$ cat src/rtl/audio_tone_gen.sv
// Square / sawtooth / triangle tone source, advanced by an external sample strobe.
// Settings are double-buffered and take effect at a period boundary or while idle.
module audio_tone_gen #(
    parameter int DATA_W         = 16,
    parameter int CNT_W          = 18,
    parameter int DEFAULT_PERIOD = 128
) (
    input  logic              CLK,
    input  logic              RST_N,
    input  logic              enable,
    input  logic              sample_en,
    input  logic              load,
    input  logic [CNT_W-1:0]  cfg_period,
    input  logic [CNT_W-1:0]  cfg_duty,
    input  logic [DATA_W-1:0] cfg_amp,
    input  logic [DATA_W-1:0] cfg_step,
    input  logic [1:0]        cfg_mode,
    output logic [DATA_W-1:0] data,
    output logic              valid,
    output logic              wrap
);

    typedef enum logic [1:0] {
        MODE_SQUARE = 2'd0,
        MODE_SAW    = 2'd1,
        MODE_TRI    = 2'd2,
        MODE_SILENT = 2'd3
    } mode_t;

    typedef struct packed {
        logic [CNT_W-1:0]  period;
        logic [CNT_W-1:0]  duty;
        logic [DATA_W-1:0] amp;
        logic [DATA_W-1:0] step;
        mode_t             mode;
    } cfg_t;

    localparam cfg_t DEF_CFG = '{
        period: CNT_W'(DEFAULT_PERIOD),
        duty:   CNT_W'(DEFAULT_PERIOD / 2),
        amp:    {2'b00, {(DATA_W-2){1'b1}}},
        step:   DATA_W'(1),
        mode:   MODE_SQUARE
    };

    cfg_t             act_r;
    cfg_t             pend_r;
    cfg_t             cap_cfg;
    logic             pend;
    logic [CNT_W-1:0] count_r;

    logic [DATA_W:0]   up_sum;
    logic [DATA_W-1:0] up_sat;
    logic [DATA_W-1:0] dn_sat;
    logic [DATA_W-1:0] next_sample;
    logic              last;

    // Period below 2 is forced to 2 as the settings are captured.
    always_comb begin
        cap_cfg.period = (cfg_period < CNT_W'(2)) ? CNT_W'(2) : cfg_period;
        cap_cfg.duty   = cfg_duty;
        cap_cfg.amp    = cfg_amp;
        cap_cfg.step   = cfg_step;
        cap_cfg.mode   = mode_t'(cfg_mode);
    end

    // data doubles as the previous level L; the up-sum carries one extra bit so it saturates.
    always_comb begin
        up_sum      = {1'b0, data} + {1'b0, act_r.step};
        up_sat      = (up_sum > {1'b0, act_r.amp}) ? act_r.amp : up_sum[DATA_W-1:0];
        dn_sat      = (data > act_r.step) ? (data - act_r.step) : '0;
        last        = (count_r == act_r.period - CNT_W'(1));
        next_sample = '0;
        case (act_r.mode)
            MODE_SQUARE: next_sample = (count_r < act_r.duty) ? act_r.amp : '0;
            MODE_SAW:    next_sample = (count_r == '0) ? '0 : up_sat;
            MODE_TRI: begin
                if (count_r == '0)
                    next_sample = '0;
                else if (count_r < (act_r.period >> 1))
                    next_sample = up_sat;
                else
                    next_sample = dn_sat;
            end
            default:     next_sample = '0;
        endcase
    end

    always_ff @(posedge CLK) begin
        if (!RST_N) begin
            act_r   <= DEF_CFG;
            pend_r  <= DEF_CFG;
            pend    <= 1'b0;
            count_r <= '0;
            data    <= '0;
            valid   <= 1'b0;
            wrap    <= 1'b0;
        end else begin
            valid <= 1'b0;
            wrap  <= 1'b0;
            if (load) begin
                pend_r <= cap_cfg;
                pend   <= 1'b1;
            end
            if (!enable) begin
                count_r <= '0;
                data    <= '0;
                if (pend) begin
                    act_r <= pend_r;
                    pend  <= load;
                end
            end else if (sample_en) begin
                data  <= next_sample;
                valid <= 1'b1;
                if (last) begin
                    count_r <= '0;
                    wrap    <= 1'b1;
                    // A load on the boundary sample bypasses the pending buffer.
                    if (load) begin
                        act_r <= cap_cfg;
                        pend  <= 1'b0;
                    end else if (pend) begin
                        act_r <= pend_r;
                        pend  <= 1'b0;
                    end
                end else begin
                    count_r <= count_r + CNT_W'(1);
                end
            end
        end
    end

endmodule
$ cat config.mk
export PLATFORM = asap7
export DESIGN_NAME = audio_tone_gen
export DESIGN_NICKNAME = d
export VERILOG_FILES = /design/src/rtl/audio_tone_gen.sv
export SDC_FILE = /design/constraint.sdc
export NUM_CORES = 1
export LEC_CHECK = 0
export BUFFER_PORTS_ARGS = -buffer_cell BUFx4_ASAP7_75t_R
export CORE_MARGIN = 1
export CORE_UTILIZATION = 35
export CORNER = TC
export CTS_CLUSTER_DIAMETER = 8
export DETAILED_ROUTE_END_ITERATION = 6
export PLACE_DENSITY = 0.6
export SLEW_MARGIN = 10
export SYNTH_ARGS = -nofsm -noshare
export SYNTH_HDL_FRONTEND = slang
export SYNTH_SLANG_ARGS = --single-unit
$ cat constraint.sdc
# times in ps, capacitances in fF
create_clock -name CLK -period 1010 [get_ports CLK]
set_clock_uncertainty 15 [all_clocks]
set_input_delay 50.5 -clock CLK [delete_from_list [all_inputs] [get_ports CLK]]
set_output_delay 50.5 -clock CLK [all_outputs]
set_load 1 [all_outputs]
==> results of run 1 <==
[where the power goes]
part / total (mW) / internal [mW] / switching (mW)
logic: 0.155 / 0.0845 / 0.0701
clock network: 0.245 / 0.154 / 0.0914
registers: 0.241 / 0.224 / 0.0164
[final timing paths]
check                                             start                      end  depth (start not counted)
worst min register to register  pend_r[28]$_SDFFE_PN1P_  pend_r[28]$_SDFFE_PN1P_                          3
worst max register to register    act_r[3]$_SDFFE_PN0P_    data[12]$_SDFFE_PN0P_                         15
worst min-delay path                               load          pend$_SDFF_PN0_                          3
worst max-delay path              act_r[3]$_SDFFE_PN0P_    data[12]$_SDFFE_PN0P_                         15
[tightest hold or removal path: cells and delay by family]
kind	cells	cell delay, ps
compound gates	1	19
buf+inv	1	26
simple gates	1	15
[kinds of logic (layout without fill, tap and decap cells)]
kind of cell	after synthesis	count (layout)	share of synthesized area, %
AOI/OAI and AO/OA	379	379	26.0
DFF	177	177	29.3
buffers and inverters	252	366	8.36
adders and majority gates	38	38	2.96
and+or+nand+nor	476	476	24.3
xor gates and xnor gates	99	99	9.09
[cells in the final DEF, fill, tap and decap left out, drive strengths merged, types with 3 or more instances in the layout]
cell    synthesis  layout
AND2           72      72
AOI21           4       4
NOR2           19      19
OAI21          49      49
INV           149     154
OA21           20      20
AO221          15      15
MAJ            35      35
OA211         132     132
OR2            30      30
AO22            9       9
OA222           3       3
AOI22           5       5
AO21           85      85
AO222          16      16
AND3           39      39
AO32            4       4
AND5            9       9
DFFHQN        177     177
OA22            5       5
XNOR2          74      74
AND4           17      17
AOI211         21      21
OR3            94      94
NAND2         180     180
AO31            4       4
FA              3       3
XOR2           25      25
OR4             7       7
OR5             5       5
BUF           103     211
[cell type report]
| class | count | area, um2 | area share [%] |
|---|---|---|---|
| clock buffers | 26 | 7.22 | 3.65 |
| clock inverters | 6 | 0.831 | 0.421 |
| inverters | 149 | 6.58 | 3.33 |
| multi-input cells | 992 | 110 | 55.5 |
| flip-flops and latches | 177 | 51.6 | 26.1 |
| well taps | 164 | 4.78 | 2.42 |
| repair buffers | 185 | 16.8 | 8.51 |
[per-layer routing]
metal / routed length, um / track usage (%)
M2: 1740 / 20.2
M3: 1770 / 14.5
M4: 272 / 1.85
M5: 82 / 1.80
M6: 0 / 0
M7: 0 / 0
[flip-flops by register name, summed over array words and instances, names as in the netlist]
signal	flops
act_r	70
count_r	18
pend_r	70
wrap	1
valid	1
pend	1
data	16
[metrics by stage]
stage               util, %  power, mW
floorplan                 -      0.372
global placement       36.9      0.393
finish                 39.9      0.641
CTS                    39.8      0.643
global route           39.9      0.658
detailed placement     36.9      0.394
==> impl_metrics.json, run 1 <==
{
  "critPathBufInv": 2,
  "tightest_slew_ps": 260,
  "vias": 13000,
  "cts_setup_buffers": 0,
  "numPortBuffers": 92,
  "synth.distinct_cells": 45,
  "fp.dieW_um": 24.4,
  "power_density_nw_per_um2": 3240,
  "cpMostUsedCell": "MAJx2",
  "antenna_cells": 0,
  "die_y_um": 24.4,
  "post-route-period-util_pct": 64.8,
  "clockRootBuffer": "BUFx8",
  "ant_nets": 0,
  "worst_hold_slack_ps": 2.63,
  "pin_count": 93,
  "place_inst": 1580,
  "slew_headroom_pct": 18.9,
  "cts-hold-fix-buffers": 86,
  "hp-class": "input pin to flip-flop",
  "wire_per_inst_um": 2.27,
  "design_area_um2": 197,
  "placed_cell_area_um2": 183,
  "cts.reportedPaths.clkPinSlew_ps": 14,
  "wirelength_um": 3860,
  "synth_most_common_cell": "NAND2x1",
  "cts_buffers": 17,
  "yosysWarnings": 1,
  "syn-num-nets": 1499,
  "grt.overflow.total": 0,
  "reg2reg_slack_ps": 356,
  "syn_inst": 1421,
  "drt_iter0_markers": 306,
  "syn_avg_cell_area_um2": 0.124,
  "tns_ps": 0,
  "rows": 82,
  "synthToLayoutAreaGrowth_pct": 12.2,
  "fmax_mhz": 1530,
  "outcome": "completed",
  "cp_data_arrival_time_ps": 712,
  "drc": 0,
  "synth-async-reset-ratio_pct": 0,
  "p_leak_nw": 182,
  "clock-sinks": 177,
  "placeableCoreArea_um2": 495,
  "synth_largest_area_cell": "DFFHQNx1",
  "timing.max_cap.violations": 0,
  "setup_slack_ps": 356,
  "grt_pass1_vias": 11400,
  "finalNonFillerCells": 1699,
  "grt_max_degree": 142,
  "yosysTopAreaCellShare_pct": 29.3,
  "synthTopCellsByCount": "NAND2x1 (180), DFFHQNx1 (177), INVx1 (148), OA211x2 (132), OR3x1 (93)",
  "synthTopCellsByArea": "DFFHQNx1 (29%), NAND2x1 (8.9%), OA211x2 (8.7%)",
  "timing.final.max_slew_violations": 0,
  "grt_first_pass_wirelength_um": 5960,
  "post-place-ws_ps": 367,
  "cp_slowest_cell": "AOI211x1",
  "critical_path.max_fanout": 16,
  "fillers": 2389,
  "finalNetCount": 1600,
  "synth-seq-area-share_pct": 29.3,
  "ir_worst_vdd_uv": 1600,
  "cp_data_required_time_ps": 1068,
  "drive_gt1_share_pct": 41.2,
  "dr.pass1.iters": 4,
  "synthesis.area_um2": 176,
  "htree_num_levels": 4,
  "rsz0062_at_grt": "false",
  "cts_tree": "done",
  "cp-start-kind": "flip-flop",
  "gp_congestion": 0.581,
  "place_hpwl_um": 2770,
  "layout_min_cycle_time_ps": 654,
  "finalSetupViolCount": 0,
  "crit_type": "flip-flop to flip-flop",
  "clock_path_buffers": 2,
  "initial_core_util_pct": 35.6,
  "cp_top_family": "compound AO/OA/AOI/OAI gates",
  "cts_resized": 0,
  "detail_route.vias_per_cell": 7.63,
  "yosys_most_used_dff": "DFFHQNx1",
  "finalHoldViolCount": 0,
  "clock_latency_ps": 81,
  "critPathMaxStageDelay_ps": 92,
  "ys_ff_latch": 177,
  "end_kind": "flip-flop",
  "dieArea_um2": 596,
  "path_cells": "INVx1 -> FAx1 -> MAJx2 -> INVx1 -> FAx1 -> MAJx2 -> MAJx2 -> MAJx2 -> MAJx2 -> AO221x1 -> NAND3x1 -> AOI211x1 -> AO32x1 -> OR3x1 -> AO222x2",
  "grt_use_total_pct": 7.82
}
No activity file was read; power rests on OpenSTA's default activity.
==> run 2: changes to the inputs <==
--- a/config.mk
+++ b/config.mk
@@ -11,7 +11,7 @@
 export CORNER = TC
 export CTS_CLUSTER_DIAMETER = 8
 export DETAILED_ROUTE_END_ITERATION = 6
-export PLACE_DENSITY = 0.6
+export PLACE_DENSITY = 0.62
 export SLEW_MARGIN = 10
 export SYNTH_ARGS = -nofsm -noshare
 export SYNTH_HDL_FRONTEND = slang
==> constraint.sdc (replaced) <==
# times in ps, capacitances in fF
create_clock -name CLK -period 600 [get_ports CLK]
set_clock_uncertainty 15 [all_clocks]
set_input_delay 30 -clock CLK [delete_from_list [all_inputs] [get_ports CLK]]
set_output_delay 30 -clock CLK [all_outputs]
set_load 1 [all_outputs]
==> run 2 against run 1 <==
Combinational power increased by 79%. Clock power increased by 60%. Via count increased by 4.1%. Sequential share of layout area decreased by 0.97 points. Largest cell class unchanged. Non-clock buffer count increased by 106. Die area unchanged. Cell area increased by 3.9%. Sequential cell count unchanged. First-iteration DRC count decreased by 8.2%.
==> impl_metrics.json, run 2 (synthesis results as in run 1) <==
{
  "cp_data_arrival_time_ps": 651,
  "ir_worst_vdd_uv": 2610,
  "gp_congestion": 0.579,
  "wl_m4_um": 310,
  "top_regs": "act_r: 70 flops, pend_r: 70 flops, count_r: 18 flops",
  "timing.max_cap.violations": 0,
  "critical_path.max_fanout": 7,
  "ff2ff_path_depth": 14,
  "cts_buffers": 17,
  "tightest_slew_ps": 276,
  "timing.final.max_slew_violations": 0,
  "finalHoldViolCount": 0,
  "clock_latency_ps": 82,
  "grt_max_degree": 82,
  "detail_route.vias_per_cell": 7.47,
  "grt_first_pass_wirelength_um": 6210,
  "worstHoldEndpoint": "pend_r[53]$_SDFFE_PN0P_",
  "clock-sinks": 177,
  "fp.dieW_um": 24.4,
  "htree_num_levels": 4,
  "grt_pass1_vias": 12100,
  "synthToLayoutAreaGrowth_pct": 16.6,
  "hp-start": "cfg_period[1]",
  "dieArea_um2": 596,
  "layout_min_cycle_time_ps": 596,
  "final_cell_mix": "NAND2x1 (180), DFFHQNx1 (174), BUFx2 (164)",
  "finalNetCount": 1707,
  "cp_data_required_time_ps": 655,
  "fmax_mhz": 1680,
  "cp-start-kind": "flip-flop",
  "drive_gt1_share_pct": 45.2,
  "fin_util_pct": 41.5,
  "m2_length_um": 1760,
  "wirelength_um": 4020,
  "finalSetupViolCount": 0,
  "post-place-ws_ps": 13.5,
  "pin_count": 93,
  "r2r-start": "data[0]$_SDFFE_PN0P_",
  "wire_per_inst_um": 2.23,
  "cts.reportedPaths.clkPinSlew_ps": 15,
  "place_hpwl_um": 2900,
  "rsz0062_at_grt": "true",
  "setup_slack_ps": 4.47,
  "dr.pass1.iters": 4,
  "vias": 13500,
  "placeableCoreArea_um2": 495,
  "grt.overflow.total": 0,
  "cts_tree": "done",
  "slew_headroom_pct": 13.9,
  "die_y_um": 24.4,
  "power_density_nw_per_um2": 5240,
  "numPortBuffers": 92,
  "end_kind": "flip-flop",
  "hp-class": "input pin to flip-flop",
  "grt_use_total_pct": 8.11,
  "final_common_cell": "NAND2x1",
  "drt_iter0_markers": 281,
  "clock_path_buffers": 2,
  "crit_type": "flip-flop to flip-flop",
  "m3_length_um": 1860,
  "clockRootBuffer": "BUFx8",
  "hold_path_depth": 5,
  "drc": 0,
  "antenna_cells": 0,
  "post-route-period-util_pct": 99.3,
  "fillers": 2425,
  "worstReg2RegEnd": "data[3]$_SDFFE_PN0P_",
  "ant_nets": 0,
  "reg2reg_slack_ps": 4,
  "outcome": "completed",
  "initial_core_util_pct": 35.6,
  "p_leak_nw": 192,
  "tns_ps": 0,
  "rows": 82
}
-- run 2: changes by cell type in the layout (fill, tap and decap cells not counted), sizes merged --
| cell | delta |
|---|---|
| BUF | +107 |
| CKINVDC | -1 |
| OA211 | +1 |
-- run 2: where the power goes --
part | total [mW] | switching (mW) | internal (mW)
clock | 0.393 | 0.149 | 0.244
combinational | 0.278 | 0.124 | 0.153
sequential | 0.404 | 0.0263 | 0.377
total | 1.07 | 0.300 | 0.774
-- run 2: worst max path at each step --
stage	slack, ps	from	to
after floorplan	30	act_r[3]$_SDFFE_PN0P_	data[8]$_SDFFE_PN0P_
after global placement	19	data[0]$_SDFFE_PN0P_	data[3]$_SDFFE_PN0P_
after detailed placement	14	data[0]$_SDFFE_PN0P_	data[3]$_SDFFE_PN0P_
after CTS	8	data[0]$_SDFFE_PN0P_	data[3]$_SDFFE_PN0P_
after global routing	-2	data[0]$_SDFFE_PN0P_	data[3]$_SDFFE_PN0P_
final	4	data[0]$_SDFFE_PN0P_	data[3]$_SDFFE_PN0P_
-- run 2: layout make-up --
type,instances,area [um2],share of cell area [%]
multi-input combinational,993,110,53.5
sequential,177,51.7,25.2
timing repair buffer,291,25.0,12.2
clock buffer,27,6.94,3.38
inverter,149,6.59,3.21
tap,164,4.78,2.33
clock inverter,5,0.437,0.213
-- run 2: through the flow --
| step | instance area (um2) | std cells | hold WS [ps] | total power [mW] |
|---|---|---|---|---|
| after global placement | 186 | 1611 | 47.0 | 0.669 |
| after CTS | 205 | 1802 | 1.23 | 1.08 |
| after global routing | 205 | 1806 | 3.56 | 1.10 |
| after floorplan | 176 | 1421 | 20.4 | 0.626 |
| after detailed placement | 186 | 1611 | 47.4 | 0.669 |
| final | 205 | 1806 | 6.74 | 1.07 |
-- run 2: layer usage --
| layer | track usage [%] | vias to the layer above |
|---|---|---|
| M3 | 15.4 | 672 |
| M2 | 20.4 | 7405 |
| M7 | 0 | - |
| M4 | 1.88 | 72 |
| M5 | 1.83 | 2 |
| M1 | - | 5346 |
| M6 | 0 | 0 |
-- run 2: timing repair --
item                       in CTS  in global routing
hold buffers                  159                  1
setup endpoints to repair       0                 13
setup buffers                   0                  2
resized for setup               0                  4
hold endpoints to repair      142                  1
-- run 2: critical path: stages, from the launching register on --
cell,delay [ps]
DFFHQNx1,62
OR2x2,32
FAx1,30
INVx1,17
MAJx2,31
MAJx2,36
OR4x1,49
NAND3x1,22
AND4x1,33
AND3x1,26
AND5x1,57
NAND2x1,27
OA211x2,58
AO222x2,47
AO222x2,39
==> run 3: changes to the inputs <==
--- a/config.mk
+++ b/config.mk
@@ -5,13 +5,14 @@
 export SDC_FILE = /design/constraint.sdc
 export NUM_CORES = 1
 export LEC_CHECK = 0
-export BUFFER_PORTS_ARGS = -buffer_cell BUFx4_ASAP7_75t_R
+export CORE_ASPECT_RATIO = 1.5
 export CORE_MARGIN = 1
 export CORE_UTILIZATION = 35
 export CORNER = TC
 export CTS_CLUSTER_DIAMETER = 8
 export DETAILED_ROUTE_END_ITERATION = 6
-export PLACE_DENSITY = 0.62
+export DONT_BUFFER_PORTS = 1
+export PLACE_DENSITY = 0.6
 export SLEW_MARGIN = 10
 export SYNTH_ARGS = -nofsm -noshare
 export SYNTH_HDL_FRONTEND = slang
==> run 3 against run 2 <==
Critical path depth shrank 2. Die area rose by 0.31%. Clock power increased by 2%. Sequential share of layout area is 0.35 points lower. Via count rose by 2.3%. Sequential cell count did not move. Global-route usage is 0.71 points higher. Cell count up 5.1%. Count of clock-buffer cells in the layout shrank 7. Critical path type unchanged. Largest cell class unchanged. Largest power group unchanged.
==> impl_metrics.json, run 3 (synthesis results as in run 1) <==
{
  "tns_ps": 0,
  "place_hpwl_um": 3060,
  "tightest_slew_ps": 222,
  "m3_length_um": 2370,
  "final_common_cell": "BUFx2",
  "synthToLayoutAreaGrowth_pct": 18.3,
  "grt_max_degree": 144,
  "top_regs": "act_r: 70 flops, pend_r: 70 flops, count_r: 18 flops",
  "finalSetupViolCount": 0,
  "grt_use_total_pct": 8.81,
  "cts_buffers": 17,
  "drive_gt1_share_pct": 47.0,
  "ir_worst_vdd_uv": 2750,
  "final_cell_mix": "BUFx2 (316), NAND2x1 (180), DFFHQNx1 (174)",
  "cp_slowest_cell": "DFFHQNx2",
  "rsz0062_at_grt": "false",
  "detail_route.vias_per_cell": 7.27,
  "timing.max_cap.violations": 0,
  "rows": 101,
  "end_kind": "flip-flop",
  "post-route-period-util_pct": 98.2,
  "wirelength_um": 4380,
  "finalNetCount": 1764,
  "cp_top_family": "compound AO/OA/AOI/OAI gates",
  "dieArea_um2": 598,
  "die_y_um": 29.5,
  "outcome": "completed",
  "antenna_cells": 0,
  "drc": 0,
  "crit_type": "flip-flop to flip-flop",
  "cts_tree": "done",
  "hp-class": "input pin to flip-flop",
  "layout_min_cycle_time_ps": 589,
  "design_area_um2": 208,
  "m2_length_um": 1550,
  "wire_per_inst_um": 2.30,
  "clock-sinks": 177,
  "cp_data_arrival_time_ps": 646,
  "cp_data_required_time_ps": 657,
  "grt_first_pass_wirelength_um": 6680,
  "grt_pass1_vias": 12900,
  "clock_latency_ps": 86,
  "htree_num_levels": 4,
  "p_leak_nw": 191,
  "gp_congestion": 0.593,
  "critical_path.max_fanout": 7,
  "numPortBuffers": 0,
  "fp.dieW_um": 20.3,
  "cpMostUsedCell": "OA211x2",
  "dr.pass1.iters": 4,
  "fmax_mhz": 1700,
  "cts.reportedPaths.clkPinSlew_ps": 14,
  "wl_m4_um": 309,
  "path_cells": "OA211x2 -> OR5x1 -> AO21x1 -> OA211x2 -> OA21x2 -> XNOR2x1 -> XOR2x2 -> OA211x2 -> OR3x2 -> OA211x2 -> AO222x2 -> AO222x2",
  "cp-start-kind": "flip-flop",
  "power_density_nw_per_um2": 5220,
  "critPathMaxStageDelay_ps": 78,
  "placeableCoreArea_um2": 498,
  "clock_path_buffers": 2,
  "drt_iter0_markers": 352,
  "pin_count": 93,
  "critPathBufInv": 0,
  "vias": 13800,
  "ant_nets": 0,
  "clockRootBuffer": "BUFx8",
  "timing.final.max_slew_violations": 0,
  "slew_headroom_pct": 30.5,
  "initial_core_util_pct": 35.4,
  "finalHoldViolCount": 0,
  "grt.overflow.total": 0,
  "placed_cell_area_um2": 177
}
-- run 3: cell count changes in the layout (fill, tap and decap cells not counted), moves of 2 or more --
cell	before	now
BUFx2	164	316
BUFx4	92	0
BUFx3	31	26
BUFx4f	5	1
INVx6	1	4
BUFx6f	5	3
INVx3	3	1
INVx5	1	3
-- run 3: cell type report --
class	instances	area (um2)
Timing Repair Buffer	348	26.2
Clock buffer	20	6.30
Tap cell	202	5.89
Clock inverter	10	1.52
Sequential cell	177	51.7
Multi-Input combinational cell	993	110
Inverter	149	6.58
Fill cell	2363	290
-- run 3: metrics by stage --
step	hold slack [ps]	util (%)	total power, mW	instances	setup WS [ps]
6_report	2.08	41.8	1.09	1899	10.6
5_1_grt	0.852	41.8	1.11	1899	1.30
4_1_cts	-1.24	41.7	1.09	1896	0.719
3_5_place_dp	21.3	35.5	0.644	1549	7.08
3_3_place_gp	21.1	35.5	0.643	1549	15.6
2_1_floorplan	20.4	-	0.626	1421	29.6
-- run 3: layer usage --
layer / vias up / GRT usage [%] / part of all wire (%)
M7: - / 0 / 0.11
M6: 2 / 0 / 0.14
M5: 5 / 2.47 / 2.9
M4: 96 / 1.86 / 7.1
M3: 670 / 20.2 / 54
M2: 7570 / 17.8 / 35
M1: 5458 / - / -
-- run 3: worst paths after layout --
| kind | startpoint | end | slack, ps | cells past startpoint |
|---|---|---|---|---|
| worst max-delay path | data[1]$_SDFFE_PN0P_ | data[3]$_SDFFE_PN0P_ | 11 | 12 |
| worst min-delay path | cfg_amp[7] | act_r[25]$_SDFFE_PN1P_ | 2 | 5 |
| worst max register to register | data[1]$_SDFFE_PN0P_ | data[3]$_SDFFE_PN0P_ | 11 | 12 |
| worst min register to register | count_r[14]$_SDFFE_PN0P_ | count_r[14]$_SDFFE_PN0P_ | 61 | 2 |
-- run 3: what timing repair did --
| action | CTS | global route |
|---|---|---|
| cloned | 0 | 1 |
| hold buffers | 317 | 0 |
| pin swaps | 0 | 1 |
| hold endpoints to repair | 149 | 0 |
| setup buffers | 0 | 2 |
| setup endpoints to repair | 2 | 10 |
-- run 3: where the power goes --
group	internal, mW	total (mW)	switching [mW]
sequential	0.377	0.405	0.0278
clock	0.236	0.400	0.164
combinational	0.152	0.280	0.128
-- run 3: worst register-to-register path: cells and delay by family (launching register included) --
| family | cells | stage delay [ps] |
|---|---|---|
| AO/OA/AOI/OAI | 8 | 323 |
| XOR/XNOR | 2 | 67 |
| flip-flops | 1 | 78 |
| AND/OR/NAND/NOR | 2 | 98 |
